<file path="config.mk">
export PLATFORM = ihp-sg13g2
export DESIGN_NAME = decode_ctrl_pipe
export DESIGN_NICKNAME = d
export VERILOG_FILES = /design/src/rtl/decode_ctrl_pipe.sv
export SDC_FILE = /design/constraint.sdc
export NUM_CORES = 1
export LEC_CHECK = 0
export ABC_AREA = 1
export BUFFER_PORTS_ARGS = -buffer_cell sg13g2_buf_2
export CORE_AREA = 18 18 93 114
export DETAILED_ROUTE_END_ITERATION = 10
export DIE_AREA = 0 0 111 132
export HOLD_SLACK_MARGIN = 0.02
export PLACE_DENSITY_LB_ADDON = 0.3
export REMOVE_ABC_BUFFERS = 1
export SYNTH_ARGS = -nofsm -noshare
export SYNTH_HDL_FRONTEND = slang
export SYNTH_SLANG_ARGS = --single-unit
export TNS_END_PERCENT = 100
</file>
<file path="constraint.sdc">
create_clock -name CLK -period 1.4 [get_ports CLK]
set_input_delay 0.21 -clock CLK [delete_from_list [all_inputs] [get_ports CLK]]
set_output_delay 0.21 -clock CLK [all_outputs]
set_load 0.1 [all_outputs]
</file>
<file path="src/rtl/decode_ctrl_pipe.sv">
// RV32I(+M) decode-stage control unit: decodes InstrD into the control bundle,
// registers it into the D/E stage and tracks mul/div occupancy for back-pressure.
module decode_ctrl_pipe #(
  parameter bit ENABLE_M   = 1'b1,
  parameter int MUL_CYCLES = 2,
  parameter int DIV_CYCLES = 33
) (
  input  logic        CLK,
  input  logic        RST,
  input  logic [31:0] InstrD,
  input  logic        ValidD,
  input  logic        StallE,
  input  logic        FlushE,
  output logic        StallD,
  output logic        ValidE,
  output logic        IllegalE,
  output logic        RegWriteE,
  output logic        MemWriteE,
  output logic        JumpE,
  output logic        JumpTypeE,
  output logic        BranchE,
  output logic        ALUSrcE,
  output logic        MulDivE,
  output logic [2:0]  ResultSrcE,
  output logic [2:0]  BranchTypeE,
  output logic [2:0]  ALUControlE,
  output logic [2:0]  ImmSrcE,
  output logic [2:0]  StrobeE,
  output logic [2:0]  MulDivOpE,
  output logic [1:0]  SLTControlE,
  output logic        MdReadyE
);

  localparam int MAX_CYC = (MUL_CYCLES > DIV_CYCLES) ? MUL_CYCLES : DIV_CYCLES;
  localparam int CNT_W   = $clog2(MAX_CYC + 1);
  localparam logic [CNT_W-1:0] MUL_LAST = CNT_W'(MUL_CYCLES - 1);
  localparam logic [CNT_W-1:0] DIV_LAST = CNT_W'(DIV_CYCLES - 1);

  localparam logic [6:0] OP_LOAD = 7'b0000011, OP_IMM = 7'b0010011, OP_AUIPC = 7'b0010111,
                         OP_STORE = 7'b0100011, OP_REG = 7'b0110011, OP_LUI = 7'b0110111,
                         OP_BRANCH = 7'b1100011, OP_JALR = 7'b1100111, OP_JAL = 7'b1101111;
  localparam logic [6:0] F7_BASE = 7'b0000000, F7_ALT = 7'b0100000, F7_MULDIV = 7'b0000001;

  typedef struct packed {
    logic       valid, illegal, reg_write, mem_write, jump, jump_type, branch, alu_src, mul_div;
    logic [2:0] result_src, branch_type, alu_control, imm_src, strobe, mul_div_op;
    logic [1:0] slt_control;
  } ctrl_t;

  typedef enum logic {IDLE, BUSY} state_e;

  ctrl_t               dec, ctrl_d, ctrl_q;
  logic [CNT_W-1:0]    count_d, count_q;
  state_e              state;
  logic                illegal;
  logic [6:0]          opcode, funct7;
  logic [2:0]          funct3;
  logic                unused_instr_bits;

  // {ALUControl, SLTControl} for OP/OP-IMM; alt selects SUB on 000 and SRA on 101.
  function automatic logic [4:0] alu_sel(input logic [2:0] f3, input logic alt);
    case (f3)
      3'b000:  alu_sel = alt ? 5'b001_00 : 5'b000_00;
      3'b001:  alu_sel = 5'b101_00;
      3'b010:  alu_sel = 5'b001_01;
      3'b011:  alu_sel = 5'b001_10;
      3'b100:  alu_sel = 5'b100_00;
      3'b101:  alu_sel = alt ? 5'b110_00 : 5'b111_00;
      3'b110:  alu_sel = 5'b011_00;
      default: alu_sel = 5'b010_00;
    endcase
  endfunction

  assign opcode = InstrD[6:0];
  assign funct3 = InstrD[14:12];
  assign funct7 = InstrD[31:25];
  assign unused_instr_bits = ^{InstrD[24:15], InstrD[11:7]};

  // D stage: combinational decode
  always_comb begin
    dec     = '0;
    illegal = 1'b0;
    case (opcode)
      OP_IMM: begin
        dec.reg_write = 1'b1;
        dec.alu_src   = 1'b1;
        {dec.alu_control, dec.slt_control} = alu_sel(funct3, (funct3 == 3'b101) && InstrD[30]);
        if (funct3 == 3'b001 || funct3 == 3'b101) dec.imm_src = 3'b101;
        if (funct3 == 3'b001 && funct7 != F7_BASE) illegal = 1'b1;
        if (funct3 == 3'b101 && funct7 != F7_BASE && funct7 != F7_ALT) illegal = 1'b1;
      end
      OP_REG: begin
        if (funct7 == F7_MULDIV) begin
          if (ENABLE_M) begin
            dec.mul_div    = 1'b1;
            dec.mul_div_op = funct3;
            dec.reg_write  = 1'b1;
            dec.result_src = 3'b101;
          end else begin
            illegal = 1'b1;
          end
        end else begin
          dec.reg_write = 1'b1;
          {dec.alu_control, dec.slt_control} = alu_sel(funct3, funct7 == F7_ALT);
          if (!(funct7 == F7_BASE ||
                (funct7 == F7_ALT && (funct3 == 3'b000 || funct3 == 3'b101)))) illegal = 1'b1;
        end
      end
      OP_LOAD: begin
        dec.reg_write  = 1'b1;
        dec.result_src = 3'b001;
        dec.alu_src    = 1'b1;
        dec.strobe     = funct3;
      end
      OP_STORE: begin
        dec.mem_write = 1'b1;
        dec.alu_src   = 1'b1;
        dec.imm_src   = 3'b001;
        dec.strobe    = funct3;
      end
      OP_JAL: begin
        dec.reg_write  = 1'b1;
        dec.jump       = 1'b1;
        dec.result_src = 3'b010;
        dec.imm_src    = 3'b011;
      end
      OP_JALR: begin
        dec.reg_write  = 1'b1;
        dec.jump       = 1'b1;
        dec.jump_type  = 1'b1;
        dec.alu_src    = 1'b1;
        dec.result_src = 3'b010;
      end
      OP_BRANCH: begin
        dec.branch      = 1'b1;
        dec.alu_control = 3'b001;
        dec.imm_src     = 3'b010;
        dec.branch_type = funct3;
        if (funct3[2]) dec.slt_control = funct3[1] ? 2'b10 : 2'b01;
        if (funct3 == 3'b010 || funct3 == 3'b011) illegal = 1'b1;
      end
      OP_LUI: begin
        dec.reg_write  = 1'b1;
        dec.result_src = 3'b011;
        dec.imm_src    = 3'b100;
      end
      OP_AUIPC: begin
        dec.reg_write  = 1'b1;
        dec.result_src = 3'b100;
        dec.imm_src    = 3'b100;
      end
      default: illegal = 1'b1;
    endcase
    if (!ValidD) begin
      dec = '0;
    end else if (illegal) begin
      dec         = '0;
      dec.valid   = 1'b1;
      dec.illegal = 1'b1;
    end else begin
      dec.valid = 1'b1;
    end
  end

  assign state = (count_q != '0) ? BUSY : IDLE;

  // D/E boundary: flush beats stall; BUSY counts down even while StallE holds E
  always_comb begin
    ctrl_d  = ctrl_q;
    count_d = count_q;
    if (FlushE) begin
      ctrl_d  = '0;
      count_d = '0;
    end else if (StallE || state == BUSY) begin
      if (state == BUSY) count_d = count_q - 1'b1;
    end else begin
      ctrl_d  = dec;
      count_d = dec.mul_div ? (dec.mul_div_op[2] ? DIV_LAST : MUL_LAST) : '0;
    end
  end

  always_ff @(posedge CLK or posedge RST) begin
    if (RST) begin
      ctrl_q  <= '0;
      count_q <= '0;
    end else begin
      ctrl_q  <= ctrl_d;
      count_q <= count_d;
    end
  end

  assign StallD      = StallE | (state == BUSY);
  assign MdReadyE    = ctrl_q.valid & ctrl_q.mul_div & (state == IDLE);
  assign ValidE      = ctrl_q.valid;
  assign IllegalE    = ctrl_q.illegal;
  assign RegWriteE   = ctrl_q.reg_write;
  assign MemWriteE   = ctrl_q.mem_write;
  assign JumpE       = ctrl_q.jump;
  assign JumpTypeE   = ctrl_q.jump_type;
  assign BranchE     = ctrl_q.branch;
  assign ALUSrcE     = ctrl_q.alu_src;
  assign MulDivE     = ctrl_q.mul_div;
  assign ResultSrcE  = ctrl_q.result_src;
  assign BranchTypeE = ctrl_q.branch_type;
  assign ALUControlE = ctrl_q.alu_control;
  assign ImmSrcE     = ctrl_q.imm_src;
  assign StrobeE     = ctrl_q.strobe;
  assign MulDivOpE   = ctrl_q.mul_div_op;
  assign SLTControlE = ctrl_q.slt_control;

endmodule

</file>
<file path="ihp-sg13g2_excerpts/config.mk">
# Some lines of ihp-sg13g2/config.mk
# A value set with ?= is a default, which the design's own settings replace.
export DONT_USE_CELLS += \
sg13g2_lgcp_1 \
sg13g2_sighold \
sg13g2_slgcp_1 \
sg13g2_dfrbp_2
export CORE_MARGIN ?= 17.5
export PLACE_DENSITY ?= 0.65
export MIN_ROUTING_LAYER    ?= Metal2
export MAX_ROUTING_LAYER    ?= Metal5
</file>
<file path="ihp-sg13g2_excerpts/tech.lef">
# Some lines of ihp-sg13g2/lef/sg13g2_tech.lef
LAYER Metal2
  TYPE ROUTING ;
  DIRECTION VERTICAL ;
  PITCH 0.48 ;
  WIDTH 0.20 ;
END Metal2
LAYER Metal3
  TYPE ROUTING ;
  DIRECTION HORIZONTAL ;
  PITCH 0.42 ;
  WIDTH 0.20 ;
END Metal3
LAYER Metal4
  TYPE ROUTING ;
  DIRECTION VERTICAL ;
  PITCH 0.48 ;
  WIDTH 0.20 ;
END Metal4
LAYER Metal5
  TYPE ROUTING ;
  DIRECTION HORIZONTAL ;
  PITCH 0.42 ;
  WIDTH 0.20 ;
END Metal5
# Some lines of ihp-sg13g2/lef/sg13g2_stdcell.lef
SITE CoreSite
  CLASS CORE ;
  SIZE 0.48 BY 3.78 ;
END CoreSite
</file>
<file path="ihp-sg13g2_excerpts/setRC.tcl">
# Some lines of ihp-sg13g2/setRC.tcl
# kohm/um and pF/um, for estimates until the routed wires are extracted.
set_layer_rc -layer Metal2 -resistance 2.53519E-03 -capacitance 1.69121E-04
set_layer_rc -layer Metal3 -resistance 1.54329E-03 -capacitance 1.82832E-04
set_layer_rc -layer Metal4 -resistance 6.31424E-04 -capacitance 1.66454E-04
set_layer_rc -layer Metal5 -resistance 6.84051E-04 -capacitance 8.57431E-05
set_wire_rc -signal -resistance 2.07259E-03 -capacitance 1.73072E-04
set_wire_rc -clock -resistance 2.48603E-03 -capacitance 1.44812E-04
</file>
<file path="ihp-sg13g2_excerpts/cells.lib">
/* An excerpt, not the whole library; the values are those that the flow read. It holds, for a
   selection of cell families, the type with the most total area after synthesis of the first run.
   It also covers part of the worst setup path after layout of the first run. Delay tables are given
   for some arcs of that path, cut to the rows and columns near its slews and loads. Further tables
   are examples, with their first few index points only. Other cells, attributes and tables are
   omitted. */
/* ihp-sg13g2/lib/sg13g2_stdcell_typ_1p20V_25C.lib */
library (sg13g2_stdcell_typ_1p20V_25C) {
  delay_model : table_lookup;
  capacitive_load_unit (1,pf);
  leakage_power_unit : "1pW";
  time_unit : "1ns";
  voltage_unit : "1V";
  input_threshold_pct_fall : 50;
  input_threshold_pct_rise : 50;
  nom_temperature : 25;
  nom_voltage : 1.2;
  output_threshold_pct_fall : 50;
  output_threshold_pct_rise : 50;
  slew_lower_threshold_pct_fall : 20;
  slew_lower_threshold_pct_rise : 20;
  slew_upper_threshold_pct_fall : 80;
  slew_upper_threshold_pct_rise : 80;
  operating_conditions (sg13g2_stdcell_typ_1p20V_25C) {
    process : 1;
    temperature : 25;
    voltage : 1.2;
  }
  power_lut_template (POWER_7x7ds1) {
    variable_1 : input_transition_time;
    variable_2 : total_output_net_capacitance;
  }
  lu_table_template (TIMING_DELAY_7x7ds1) {
    variable_1 : input_net_transition;
    variable_2 : total_output_net_capacitance;
  }
  power_lut_template (passive_POWER_7x1ds1) {
    variable_1 : input_transition_time;
  }
  cell (sg13g2_buf_8) {
    area : 23.5872;
    pin (X) {
      direction : "output";
      function : "A";
      timing () {
        related_pin : "A";
        timing_sense : positive_unate;
        timing_type : combinational;
        cell_fall (TIMING_DELAY_7x7ds1) {
          index_1 ("0.0186, 0.0966");
          index_2 ("0.001, 0.1872");
          values ( \
            "0.0630408, 0.128584", \
            "0.100198, 0.166951" \
          );
        }
      }
    }
    pin (A) {
      direction : "input";
      capacitance : 0.00856578;
    }
  }
  cell (sg13g2_dfrbpq_1) {
    area : 48.9888;
    cell_leakage_power : 510.516;
    pin (Q) {
      direction : "output";
      function : "IQ";
      timing () {
        related_pin : "CLK";
        timing_sense : non_unate;
        timing_type : rising_edge;
        cell_fall (TIMING_DELAY_7x7ds1) {
          index_1 ("0.0186, 0.0966");
          index_2 ("0.001, 0.0234");
          values ( \
            "0.154285, 0.209118", \
            "0.191894, 0.246853" \
          );
        }
      }
    }
    pin (CLK) {
      direction : "input";
      capacitance : 0.00276968;
      internal_power () {
        rise_power (passive_POWER_7x1ds1) {
          index_1 ("0.0186, 0.0966, 0.174");
          values ( \
            "0.0110468, 0.0106605, 0.0106869" \
          );
        }
      }
    }
    pin (D) {
      direction : "input";
      capacitance : 0.00141962;
    }
    pin (RESET_B) {
      direction : "input";
      capacitance : 0.00508666;
    }
    ff (IQ,IQN) {
      clear : "RESET_B'";
      clocked_on : "CLK";
      next_state : "D";
    }
  }
  cell (sg13g2_inv_1) {
    area : 5.4432;
    cell_leakage_power : 63.0032;
    pin (Y) {
      direction : "output";
      function : "!(A)";
    }
    pin (A) {
      direction : "input";
      capacitance : 0.00286745;
    }
  }
  cell (sg13g2_inv_2) {
    area : 7.2576;
    pin (Y) {
      direction : "output";
      function : "!(A)";
      timing () {
        related_pin : "A";
        timing_sense : negative_unate;
        timing_type : combinational;
        cell_fall (TIMING_DELAY_7x7ds1) {
          index_1 ("0.0186, 0.0966, 0.174");
          index_2 ("0.001, 0.0468, 0.078");
          values ( \
            "0.0173028, 0.0716669, 0.106156", \
            "0.0342181, 0.117249, 0.15504", \
            "0.0429622, 0.15119, 0.195612" \
          );
        }
      }
    }
    pin (A) {
      direction : "input";
      capacitance : 0.00567488;
    }
  }
  cell (sg13g2_nand2_1) {
    area : 7.2576;
    cell_leakage_power : 81.2456;
    pin (Y) {
      direction : "output";
      function : "!(A*B)";
    }
    pin (A) {
      direction : "input";
      capacitance : 0.00288593;
    }
    pin (B) {
      direction : "input";
      capacitance : 0.00297812;
    }
  }
  cell (sg13g2_nor2_1) {
    area : 7.2576;
    cell_leakage_power : 82.9235;
    pin (Y) {
      direction : "output";
      function : "!(A+B)";
    }
    pin (A) {
      direction : "input";
      capacitance : 0.00304068;
    }
    pin (B) {
      direction : "input";
      capacitance : 0.00291906;
    }
  }
  cell (sg13g2_nor2_2) {
    area : 10.8864;
    pin (Y) {
      direction : "output";
      function : "!(A+B)";
      timing () {
        related_pin : "A";
        timing_sense : negative_unate;
        timing_type : combinational;
        cell_rise (TIMING_DELAY_7x7ds1) {
          index_1 ("0.0186, 0.0966");
          index_2 ("0.001, 0.0234");
          values ( \
            "0.0393946, 0.106203", \
            "0.0627281, 0.136898" \
          );
        }
      }
    }
    pin (A) {
      direction : "input";
      capacitance : 0.00580332;
    }
    pin (B) {
      direction : "input";
      capacitance : 0.00560432;
    }
  }
  cell (sg13g2_o21ai_1) {
    area : 9.072;
    cell_leakage_power : 126.64;
    pin (Y) {
      direction : "output";
      function : "!((A1+A2)*B1)";
      internal_power () {
        related_pin : "B1";
        rise_power (POWER_7x7ds1) {
          index_1 ("0.0186, 0.0966, 0.174");
          index_2 ("0.001, 0.0234");
          values ( \
            "0.00172614, 0.00224959", \
            "0.00156982, 0.00200902", \
            "0.00172095, 0.00186158" \
          );
        }
      }
    }
    pin (A1) {
      direction : "input";
      capacitance : 0.00337155;
    }
    pin (A2) {
      direction : "input";
      capacitance : 0.0033406;
    }
    pin (B1) {
      direction : "input";
      capacitance : 0.00320963;
    }
  }
}
</file>
### After elaboration in Yosys (flattened, before gate mapping)

Index checks and enable logic that the tools add are counted.
Widths: inputs -> output; s select.

* flip-flop bits (word level): 35
* input bits: 37
* output and inout port bits: 31
* logic and storage cells: 105

* add/sub/neg operators: 1
* equality and inequality tests: 20
* mux-type cells: 43
* bitwise logic cells: 4
* reductions and logical operators: 20

Operators with widths (count)
* $mux 29: 3
* $pmux 5 s7: 2
* $mux 3: 10
* $mux 6: 5
* $pmux 3 s5: 2
* $eq 7x6->1 const B: 4
* $mux 28: 1
* $eq 7x7->1 const B: 3
* $eq 7x5->1 const B: 2
* $mux 1: 13
* $eq 3x3->1 const B: 3
* $pmux 3 s3: 1
* $eq 7x1->1 const B: 1
* $eq 7x2->1 const B: 1
* $logic_not 7->1: 1
* $ne 7x6->1 const B: 1
* $reduce_bool 7->1: 1
* $reduce_or 7->1: 1
* $eq 3x2->1 const B: 2
* $mux 2: 3
* $pmux 2 s3: 1
* $reduce_bool 6->1: 1
* $reduce_or 2->1: 3
* $reduce_or 6->1: 1
* 13 further kinds: 22

### Depth between registers and ports, before layout

Gate-level depths: netlist of the first run.

* depth in word-level cells: 13
* mapped depth: 14

### Least setup slack after synthesis of the first run

No wires, ideal clock.

* kind: reg2out
* start point: register count_q[0]
* end point: output port MdReadyE
* data arrival time: 1536 ps
* required time: 1190 ps
* path slack: -346 ps
* stages on the path, launching flop included: 10
* path buffers: 0
* cell sequence: dfrbpq_1 nor2_2 nand2b_2 nor2_1 inv_1 nor2_2 inv_1 nor2_2 inv_2 nor3_1

* longest elaborated chain between the ends: 4

Ends and longest elaborated chain
* start: declaration: line 53 `logic [CNT_W-1:0] count_d, count_q;`
* start signal: assignment: line 188 `count_q <= count_d;`
* $reduce_bool 6->1: line 165 `assign state = (count_q != '0) ? BUSY : IDLE;`
* $mux 1: line 165
* $not 1->1: line 193 `assign MdReadyE = ctrl_q.valid & ctrl_q.mul_div & (state == IDLE);`
* $and 1x1->1: line 193
* end: declaration: line 31 `output logic MdReadyE`

Every way passes these cells.

### Final worst setup path of the first run

* start point: register count_q[0]
* end point: output port StallD

* longest elaborated chain between the ends: 3

Ends and longest elaborated chain
* $reduce_bool 6->1: line 165
* $mux 1: line 165
* $or 1x1->1: line 192 `assign StallD = StallE | (state == BUSY);`
* end: declaration: line 14 `output logic StallD,`

Every way passes these cells.

### Use of the excerpt's cells after synthesis of the first run

Instances and area
* dfrbpq_1: count 35, area of all instances 1714.6 µm²
* o21ai_1: count 29, area of all instances 263.1 µm²
* nand2_1: count 33, area of all instances 239.5 µm²
* inv_1: count 33, area of all instances 179.6 µm²
* nor2_1: count 19, area of all instances 137.9 µm²
* nor2_2: count 11, area of all instances 119.8 µm²
* inv_2: count 6, area of all instances 43.5 µm²
* buf_8: count 1, area of all instances 23.6 µm²
* other types (18): count 75, area of all instances 765.7 µm²
* all cells: count 242, area of all instances 3487.3 µm²

### Slew, load and delay along the final worst setup path of the first run

With extracted wires. A load is pins plus wire; the timer also models wire resistance, so a delay can differ from the table's value at that load.

* kind: reg2out
* clock arrival at the launching flip-flop: 0.2232 ns

Arcs
* dfrbpq_1: pins CLK to Q, edges rise to fall, wire delay to the input 0.0000 ns, input transition 0.0381 ns, fanout 2, load capacitance 0.0116 pF, cell delay 0.1895 ns
* nor2_2: pins A to Y, edges fall to rise, wire delay to the input 0.0001 ns, input transition 0.0438 ns, fanout 1, load capacitance 0.0063 pF, cell delay 0.0633 ns
* nand2b_2: pins B to Y, edges rise to fall, wire delay to the input 0.0000 ns, input transition 0.0452 ns, fanout 2, load capacitance 0.0109 pF, cell delay 0.0581 ns
* nor2_2: pins B to Y, edges fall to rise, wire delay to the input 0.0001 ns, input transition 0.0477 ns, fanout 1, load capacitance 0.0065 pF, cell delay 0.0566 ns
* inv_2: pins A to Y, edges rise to fall, wire delay to the input 0.0001 ns, input transition 0.0483 ns, fanout 2, load capacitance 0.0105 pF, cell delay 0.0372 ns
* nor2_2: pins A to Y, edges fall to rise, wire delay to the input 0.0001 ns, input transition 0.0263 ns, fanout 2, load capacitance 0.0100 pF, cell delay 0.0688 ns
* inv_2: pins A to Y, edges rise to fall, wire delay to the input 0.0001 ns, input transition 0.0610 ns, fanout 2, load capacitance 0.0088 pF, cell delay 0.0385 ns
* nor2_2: pins A to Y, edges fall to rise, wire delay to the input 0.0001 ns, input transition 0.0260 ns, fanout 2, load capacitance 0.0096 pF, cell delay 0.0673 ns
* inv_2: pins A to Y, edges rise to fall, wire delay to the input 0.0000 ns, input transition 0.0598 ns, fanout 3, load capacitance 0.0226 pF, cell delay 0.0587 ns
* nor2_2: pins A to Y, edges fall to rise, wire delay to the input 0.0002 ns, input transition 0.0472 ns, fanout 2, load capacitance 0.0142 pF, cell delay 0.0888 ns
* inv_2: pins A to Y, edges rise to fall, wire delay to the input 0.0001 ns, input transition 0.0752 ns, fanout 2, load capacitance 0.0170 pF, cell delay 0.0557 ns
* buf_8: pins A to X, edges fall to fall, wire delay to the input 0.0001 ns, input transition 0.0409 ns, fanout 1, load capacitance 0.1018 pF, cell delay 0.1084 ns

* data arrival time: 1.1164 ns
* required time: 1.1900 ns
* path slack: 0.0736 ns

==> impl_metrics.py, run 1 <==
metrics = {
    "synthesis": {
        "synth_comb_area_leader": "simple AND/OR/NAND/NOR gates",
        "synth_area_um2": 3490,
        "yosysTopAreaCellShare_pct": 49.2,
        "syn_area_per_cell_um2": 14.4,
        "synth_top_cell_by_area": "dfrbpq_1",
        "synthMuxAreaShare_pct": 0,
        "synth_xor_xnor_area_share_pct": 0.416,
        "synth-warning-count": 1,
        "synth_compound_area_share_pct": 11.8,
        "synthTopCellsByArea": "dfrbpq_1 (49%), o21ai_1 (7.5%), nand2_1 (6.9%)",
        "synth-simple-area-share_pct": 29.7,
        "synth.distinct_cells": 26,
        "synth-seq-cells": 35,
        "syn_inst": 242,
        "synth_seq_area_share_pct": 49.2,
    },
    "timing": {
        "rsz0062_at_grt": "yes",
        "slew_headroom_pct": 89.9,
        "fin_skew_ns": 0.00394,
        "fanout_violations": 0,
        "hold_viol": 0,
        "period_needed_ns": 1.33,
        "fin_crit_sh_pct": 94.7,
        "hold_ws_ns": 0.222,
        "finalSetupViolations": 0,
        "drv_slew": 0,
        "fmax_mhz": 754,
        "tightest_slew_ns": 0.253,
    },
    "clocking": {
        "ctsRootBufferMaster": "buf_4",
        "clk_pin_slew_worst_paths_ns": 0.04,
        "clk_latency_ns": 0.23,
        "clkSinkCount": 35,
        "cts_max_level": 3,
        "cts_tree": "built",
        "numCtsBuffers": 9,
        "clockBufferDepth": 2,
    },
    "detailed_routing": {
        "wl_mm": 7.19,
        "detail-route-antenna-nets": 0,
        "remaining_drc_errors": 0,
        "wl_per_cell_um": 19.6,
        "dr.pass1.iters": 4,
        "via_per_inst": 5.17,
        "vias": 1892,
        "first_iter_violations": 94,
    },
    "pwr": {
        "power_leakage_nw": 174,
        "vdd_drop_max_v": 0.00411,
        "power_mw": 2.77,
        "p_per_area_nw_per_um2": 602,
    },
    "floorplan": {
        "num_tap_cells": 0,
        "coreArea_um2": 7030,
        "die_h_um": 132,
        "io_pins": 68,
        "die_x_um": 111,
        "die-area_um2": 14700,
        "core.rowCount": 25,
        "initial_core_util_pct": 49.6,
    },
    "final_layout": {
        "area_growth_pct": 31.9,
        "fill_cells": 391,
        "drive_gt1_share_pct": 27.3,
        "instances_no_fill": 366,
        "final_common_cell": "buf_1",
        "utilization_pct": 65.4,
        "antenna_cells": 0,
        "nets": 400,
        "final_cell_mix": "buf_1 (59), buf_2 (51), inv_1 (36)",
    },
    "critical_path": {
        "required_ns": 1.19,
        "cp_max_fo": 3,
        "cp-end-kind": "output pin",
        "arrival_ns": 1.12,
        "critPathKind": "reg2out",
        "critPathLaunchType": "register",
    },
    "global_route": {
        "grt_max_degree": 9,
        "antenna_found_initial": 0,
        "grt_overflow": 0,
        "grt_pass1_vias": 1951,
        "grt_first_pass_wirelength_mm": 11.4,
        "track_usage_pct": 7.14,
    },
    "run_status": {
        "status": "finished, final reports clean",
    },
    "min_path": {
        "hold_path.class": "in2reg",
    },
    "place": {
        "detailed_place_hpwl_mm": 5.84,
        "place_congestion": 0.519,
        "dp_cells": 340,
        "portBuffers": 52,
    },
    "job": {
        "cap_viol_max_count": 0,
    },
}
cells in the mapped netlist (all sizes together):
| master | n |
|---|---|
| a21o | 6 |
| a21oi | 8 |
| buf | 6 |
| dfrbpq | 35 |
| inv | 40 |
| nand2 | 39 |
| nand2b | 3 |
| nand3 | 25 |
| nand3b | 3 |
| nand4 | 2 |
| nor2 | 30 |
| nor2b | 3 |
| nor3 | 9 |
| nor4 | 2 |
| o21ai | 29 |
| or2 | 1 |
| xor2 | 1 |
per-layer routing:
| metal | track usage, % | vias up | wire length (um) |
|---|---|---|---|
| Metal1 | - | 1055 | - |
| Metal2 | 18.7 | 817 | 4110 |
| Metal3 | 10.8 | 20 | 3000 |
| Metal4 | 0 | 0 | 67 |
| Metal5 | 0 | - | 0 |
timing repair:
item / CTS / global route
hold buffers: 0 / 0
resized for setup: 4 / 6
setup buffers: 0 / 12
pin swaps: 0 / 8
endpoints found under the setup margin: 2 / 30
path summary, 6_finish.rpt:
kind	start	end	slack (ns)	cells past startpoint
setup / recovery	count_q[0]	StallD	0.07	11
hold / removal	InstrD[14]	ALUControlE[1]	0.22	3
setup reg to reg	count_q[0]	count_q[5]	0.09	13
hold reg to reg	MulDivOpE[0]	MulDivOpE[0]	0.29	2
max in group asynchronous	RST	MulDivOpE[0]	0.71	4
min in group asynchronous	RST	IllegalE	0.26	2
metrics by stage:
stage / TNS, ns / setup WS [ns] / instance area (um^2)
after floorplan: -0.346 / -0.346 / 3410
after detailed placement: 0 / 0.00666 / 4310
after global placement: 0 / 0.0265 / 4310
after CTS: 0 / 0.00991 / 4490
final: 0 / 0.0736 / 4600
after global routing: -0.0670 / -0.0308 / 4600
critical path: stages, from the launching register on:
cell and delay, ns:
dfrbpq_1 0.19, nor2_2 0.06, nand2b_2 0.06, nor2_2 0.06
inv_2 0.04, nor2_2 0.07, inv_2 0.04, nor2_2 0.07
inv_2 0.06, nor2_2 0.09, inv_2 0.06, buf_8 0.11
sequential cells by signal (all words and copies together), names as in the netlist, 2 cells and up:
signal	flops
StrobeE	3
BranchTypeE	3
ALUControlE	3
ResultSrcE	3
count_q	6
SLTControlE	2
MulDivOpE	3
ImmSrcE	3
report_power, final:
| part | switching [mW] | internal, mW | total [mW] |
|---|---|---|---|
| Sequential | 0.0281 | 1.46 | 1.49 |
| Combinational | 0.498 | 0.306 | 0.804 |
| Clock | 0.231 | 0.246 | 0.476 |
| Total | 0.757 | 2.01 | 2.77 |
cells by family (layout without fill, tap and decap cells):
family,after synthesis,in the layout
buffers and inverters,46,170
flip-flops,35,35
AND/OR/NAND/NOR,117,117
XOR/XNOR,1,1
AO/OA/AOI/OAI,43,43
cell type report:
type	instances	area, um^2	area share, %
sequential	35	1720	37.4
timing repair buffer	116	1010	22.1
inverter	40	238	5.17
multi-input combinational	161	1470	32.0
clock buffer	9	131	2.84
clock inverter	5	27.2	0.592
(Power assumes the default switching activity.)
==> inputs of run 2 (changes only) <==
--- a/config.mk
+++ b/config.mk
@@ -11,7 +11,7 @@
 export DETAILED_ROUTE_END_ITERATION = 10
 export DIE_AREA = 0 0 111 132
 export HOLD_SLACK_MARGIN = 0.02
-export PLACE_DENSITY_LB_ADDON = 0.3
+export PLACE_DENSITY_LB_ADDON = 0.1
 export REMOVE_ABC_BUFFERS = 1
 export SYNTH_ARGS = -nofsm -noshare
 export SYNTH_HDL_FRONTEND = slang
==> impl_metrics.py, run 2 (synthesis results as in run 1) <==
metrics = {
    "critical_path": {
        "reg2reg_to": "StrobeE[1]",
        "cpMostUsedCell": "nor2_2",
        "r2r_slack_ns": 0.06,
        "cp_max_fo": 3,
        "reg2reg_from": "count_q[1]",
        "critPathTopFamily": "simple AND/OR/NAND/NOR gates",
        "path_buf_inv": 4,
        "cpPeakStageDelay_ns": 0.19,
        "cp-end-kind": "output pin",
        "critPathLaunchType": "register",
        "arrival_ns": 1.16,
        "worst-path-stages": 10,
        "reg2regPathDepth": 14,
        "critPathKind": "reg2out",
        "critPathSlowestCell": "dfrbpq_2",
        "required_ns": 1.19,
        "crit_path_cell_trace": "nor2_2 -> nand2b_2 -> nor2_2 -> inv_2 -> nor2_2 -> inv_2 -> nor2_2 -> inv_2 -> nor3_2 -> buf_8",
    },
    "pwr": {
        "swShare_pct": 27.5,
        "pwr-share-seq_pct": 52.3,
        "p_per_area_nw_per_um2": 620,
        "intPower_mw": 2.06,
        "power_leakage_nw": 174,
        "power.share.combinational_pct": 30.9,
        "clkPwrFrac_pct": 16.9,
        "p_switching_mw": 0.785,
        "vdd_drop_max_v": 0.00507,
    },
    "final_layout": {
        "seqCellArea_um2": 1720,
        "antenna_cells": 0,
        "drive_gt1_share_pct": 31.7,
        "fill_cells": 395,
        "final_cell_mix": "buf_2 (56), buf_1 (40), inv_1 (36)",
        "nets": 387,
        "largest-register": "count_q",
        "multi_input_area_um2": 1510,
        "final_common_cell": "buf_2",
        "area_growth_pct": 31.8,
        "finalInstanceArea_um2": 4600,
        "largest_reg_flops": 6,
    },
    "job": {
        "cap_viol_max_count": 0,
    },
    "timing": {
        "drv_slew": 0,
        "slew_headroom_pct": 91.2,
        "fin_setup_tns_ns": 0,
        "fin_crit_sh_pct": 97.9,
        "tightest_slew_ns": 0.222,
        "fmax_mhz": 730,
        "fin_skew_ns": 0.00615,
        "fanout_violations": 0,
        "hold_viol": 0,
        "period_needed_ns": 1.37,
        "finalSetupViolations": 0,
        "rsz0062_at_grt": "yes",
    },
    "global_route": {
        "antenna_found_initial": 0,
        "grt_first_pass_wirelength_mm": 11.5,
        "grt_overflow": 0,
        "grt_pass1_vias": 1947,
        "grt_max_degree": 9,
        "track_usage_pct": 7.17,
    },
    "min_path": {
        "hp-start": "FlushE",
        "holdPathStages": 4,
        "hold_path.class": "in2reg",
        "holdPathEnd": "count_q[5]",
    },
    "detailed_routing": {
        "remaining_drc_errors": 0,
        "via_per_inst": 5.29,
        "dr.pass1.iters": 4,
        "wl_per_cell_um": 20.2,
        "first_iter_violations": 85,
        "detail-route-antenna-nets": 0,
        "vias": 1869,
        "wl_mm": 7.12,
    },
    "floorplan": {
        "io_pins": 68,
        "coreArea_um2": 7030,
        "num_tap_cells": 0,
        "initial_core_util_pct": 49.6,
        "die_h_um": 132,
        "core.rowCount": 25,
        "die_x_um": 111,
        "die-area_um2": 14700,
    },
    "clocking": {
        "cts_max_level": 3,
        "clkSinkCount": 35,
        "ctsRootBufferMaster": "buf_4",
        "clockBufferDepth": 2,
        "numCtsBuffers": 9,
        "clk_pin_slew_worst_paths_ns": 0.04,
        "cts_hold_buf": 0,
        "clk_latency_ns": 0.22,
        "cts_tree": "built",
    },
    "place": {
        "portBuffers": 52,
        "detailed_place_hpwl_mm": 5.69,
        "place_congestion": 0.505,
        "postPlaceCellArea_um2": 4210,
    },
    "run_status": {
        "status": "finished, final reports clean",
    },
}
## run 2: cell types whose count changed in the layout (fill, tap and decap cells not counted), sizes merged
cell,change
buf,-13
## run 2: timing repair
| item | 4_1_cts | 5_1_grt |
|---|---|---|
| gates cloned | 0 | 0 |
| setup buffers | 0 | 11 |
| endpoints found under the setup margin | 2 | 33 |
| pin swaps | 0 | 11 |
| gates resized for setup | 6 | 20 |
## run 2: cell type report
type                       count  share of cell area [%]
inverter                      40                    5.17
clock inverter                 5                   0.592
sequential                    35                    37.4
timing repair buffer         103                    21.2
clock buffer                   9                    2.84
multi-input combinational    161                    32.8
## run 2: stage by stage
step	util [%]	hold WS, ns	std cells	worst slack, ns	total power [mW]
after floorplan	-	0.260	236	-0.346	1.95
after global placement	59.8	0.272	328	0.0576	2.14
after detailed placement	59.8	0.278	328	0.0324	2.15
after CTS	62.6	0.224	342	0.0136	2.67
after global routing	65.4	0.218	353	-0.0851	2.99
final	65.4	0.238	353	0.0293	2.85
## run 2: worst max path at each step
stage / startpoint / endpoint / slack, ns
after floorplan: count_q[0] / MdReadyE / -0.35
after global placement: InstrD[0] / SLTControlE[1] / 0.06
after detailed placement: InstrD[6] / SLTControlE[1] / 0.03
after CTS: count_q[0] / StallD / 0.01
after global routing: count_q[0] / StallD / -0.09
final: count_q[1] / MdReadyE / 0.03
## run 2: worst reg2reg max path: stages, from the launching register on
cell and delay [ns]:
dfrbpq_2 0.19, nor2_2 0.06, nand2b_2 0.06, nor2_2 0.07, inv_2 0.04, nor2_2 0.07, inv_2 0.04, nor2_2 0.09
inv_2 0.07, nor2_2 0.08, inv_2 0.07, nor2_2 0.12, buf_2 0.13, nand3_1 0.08, o21ai_1 0.05
## run 2: routing by layer
layer,up-vias,routed length (um),share of wire (%),global-route usage (%)
Metal1,1032,-,-,-
Metal2,806,3960,56,19.1
Metal3,31,3020,42,10.6
Metal4,0,145,2.0,0
Metal5,-,0,0,0
## run 2: power groups by stage
stage / Sequential (mW) / Clock [mW] / Combinational (mW)
after floorplan: 1.57 / 0 / 0.378
after global placement: 1.50 / 0 / 0.642
after detailed placement: 1.50 / 0 / 0.652
after CTS: 1.49 / 0.499 / 0.684
after global routing: 1.49 / 0.539 / 0.956
final: 1.49 / 0.480 / 0.881
==> inputs of run 3 (changes only) <==
--- a/config.mk
+++ b/config.mk
@@ -6,10 +6,10 @@
 export NUM_CORES = 1
 export LEC_CHECK = 0
 export ABC_AREA = 1
-export BUFFER_PORTS_ARGS = -buffer_cell sg13g2_buf_2
-export CORE_AREA = 18 18 93 114
+export CORE_AREA = 18 18 91 112
 export DETAILED_ROUTE_END_ITERATION = 10
-export DIE_AREA = 0 0 111 132
+export DIE_AREA = 0 0 109 130
+export DONT_BUFFER_PORTS = 1
 export HOLD_SLACK_MARGIN = 0.02
 export PLACE_DENSITY_LB_ADDON = 0.1
 export REMOVE_ABC_BUFFERS = 1
==> impl_metrics.py, run 3 (synthesis results as in run 1) <==
metrics = {
    "timing": {
        "finalSetupViolations": 0,
        "rsz0062_at_grt": "yes",
        "fin_skew_ns": 0.00524,
        "drv_slew": 0,
        "fmax_mhz": 765,
        "hold_viol": 0,
        "slew_headroom_pct": 82.3,
        "period_needed_ns": 1.31,
        "fanout_violations": 0,
        "tightest_slew_ns": 0.443,
        "fin_crit_sh_pct": 93.4,
    },
    "final_layout": {
        "area_growth_pct": 17.9,
        "largest-register": "count_q",
        "instances_no_fill": 305,
        "finalInstanceArea_um2": 4110,
        "final_common_cell": "inv_1",
        "antenna_cells": 0,
        "final_cell_mix": "inv_1 (36), buf_1 (35), nand2_1 (33)",
        "drive_gt1_share_pct": 21.3,
        "nets": 339,
        "largest_reg_flops": 6,
        "utilization_pct": 62.6,
    },
    "detailed_routing": {
        "dr.pass1.iters": 4,
        "detail-route-antenna-nets": 0,
        "wl_per_cell_um": 22.4,
        "vias": 1701,
        "via_per_inst": 5.58,
        "remaining_drc_errors": 0,
        "first_iter_violations": 111,
        "wl_mm": 6.84,
    },
    "place": {
        "detailed_place_hpwl_mm": 5.37,
        "postPlaceCellArea_um2": 3810,
        "place_congestion": 0.512,
        "dp_cells": 283,
        "portBuffers": 0,
    },
    "run_status": {
        "status": "finished, final reports clean",
    },
    "global_route": {
        "grt_pass1_vias": 1757,
        "antenna_found_initial": 0,
        "grt_max_degree": 10,
        "grt_overflow": 0,
        "track_usage_pct": 6.96,
        "grt_first_pass_wirelength_mm": 10.8,
    },
    "floorplan": {
        "io_pins": 68,
        "die-area_um2": 14200,
        "initial_core_util_pct": 53.0,
        "coreArea_um2": 6580,
        "die_h_um": 130,
        "core.rowCount": 24,
        "num_tap_cells": 0,
        "die_x_um": 109,
    },
    "critical_path": {
        "required_ns": 1.19,
        "critPathTopFamily": "simple AND/OR/NAND/NOR gates",
        "cp_max_fo": 3,
        "crit_start": "count_q[1]",
        "cp-end-kind": "output pin",
        "critPathKind": "reg2out",
        "arrival_ns": 1.10,
        "critPathLaunchType": "register",
        "critPathSlowestCell": "dfrbpq_2",
        "crit_path_cell_trace": "nor2_2 -> nand2b_2 -> nor2_2 -> inv_2 -> nor2_2 -> inv_2 -> nor2_2 -> inv_2 -> nor2_2 -> inv_2 -> buf_16",
        "path_buf_inv": 5,
        "cpPeakStageDelay_ns": 0.20,
        "reg2reg_from": "count_q[1]",
        "cpMostUsedCell": "nor2_2",
    },
    "min_path": {
        "hold_path.class": "in2reg",
        "hp-start": "InstrD[14]",
    },
    "pwr": {
        "power_leakage_nw": 167,
        "vdd_drop_max_v": 0.00823,
        "p_per_area_nw_per_um2": 665,
    },
    "clocking": {
        "cts_max_level": 3,
        "cts_tree": "built",
        "clk_latency_ns": 0.22,
        "clkSinkCount": 35,
        "numCtsBuffers": 9,
        "ctsRootBufferMaster": "buf_4",
        "clockBufferDepth": 2,
        "clk_pin_slew_worst_paths_ns": 0.04,
        "cts_hold_buf": 0,
    },
    "job": {
        "cap_viol_max_count": 0,
    },
}
run 3: area by class of cell:
type	instances	area (um^2)
Clock inverter	5	27.2
Multi-Input combinational cell	161	1480
Clock buffer	9	131
Timing Repair Buffer	55	521
Fill cell	384	2460
Sequential cell	35	1720
Inverter	40	238
run 3: repair_timing:
action / CTS / global route
setup buffers: 0 / 8
endpoints found under the setup margin: 2 / 36
gates resized for setup: 3 / 10
endpoints found under the hold margin: 0 / 0
pin swaps: 0 / 4
run 3: worst paths after layout:
| path | end | slack [ns] | cells past startpoint |
|---|---|---|---|
| min reg2reg | count_q[2] | 0.28 | 1 |
| max in group asynchronous | RegWriteE | 0.79 | 3 |
| max reg2reg | StrobeE[1] | 0.10 | 14 |
| min in group asynchronous | BranchTypeE[1] | 0.28 | 1 |
| max | StallD | 0.09 | 11 |
| min | count_q[0] | 0.07 | 1 |
run 3: power by group:
part | switching, mW | total [mW] | internal (mW)
Combinational | 0.475 | 0.770 | 0.295
Sequential | 0.0318 | 1.49 | 1.46
Clock | 0.227 | 0.473 | 0.246
Total | 0.733 | 2.73 | 2.00
run 3: layer usage:
metal	wire [um]	global-route usage, %	vias to the layer above
Metal5	0	0	-
Metal4	232	0	0
Metal3	2790	10.4	43
Metal2	3820	18.5	722
Metal1	-	-	936
run 3: stage by stage:
| stage | setup WS (ns) | TNS, ns | total power [mW] | hold slack, ns |
|---|---|---|---|---|
| 4_1_cts | 0.00645 | 0 | 2.62 | 0.0592 |
| 3_3_place_gp | 0.0694 | 0 | 2.12 | 0.279 |
| 3_5_place_dp | 0.0468 | 0 | 2.13 | 0.280 |
| 2_1_floorplan | -0.346 | -0.346 | 1.95 | 0.260 |
| 6_report | 0.0923 | 0 | 2.73 | 0.0668 |
| 5_1_grt | -0.0211 | -0.120 | 2.86 | 0.0580 |
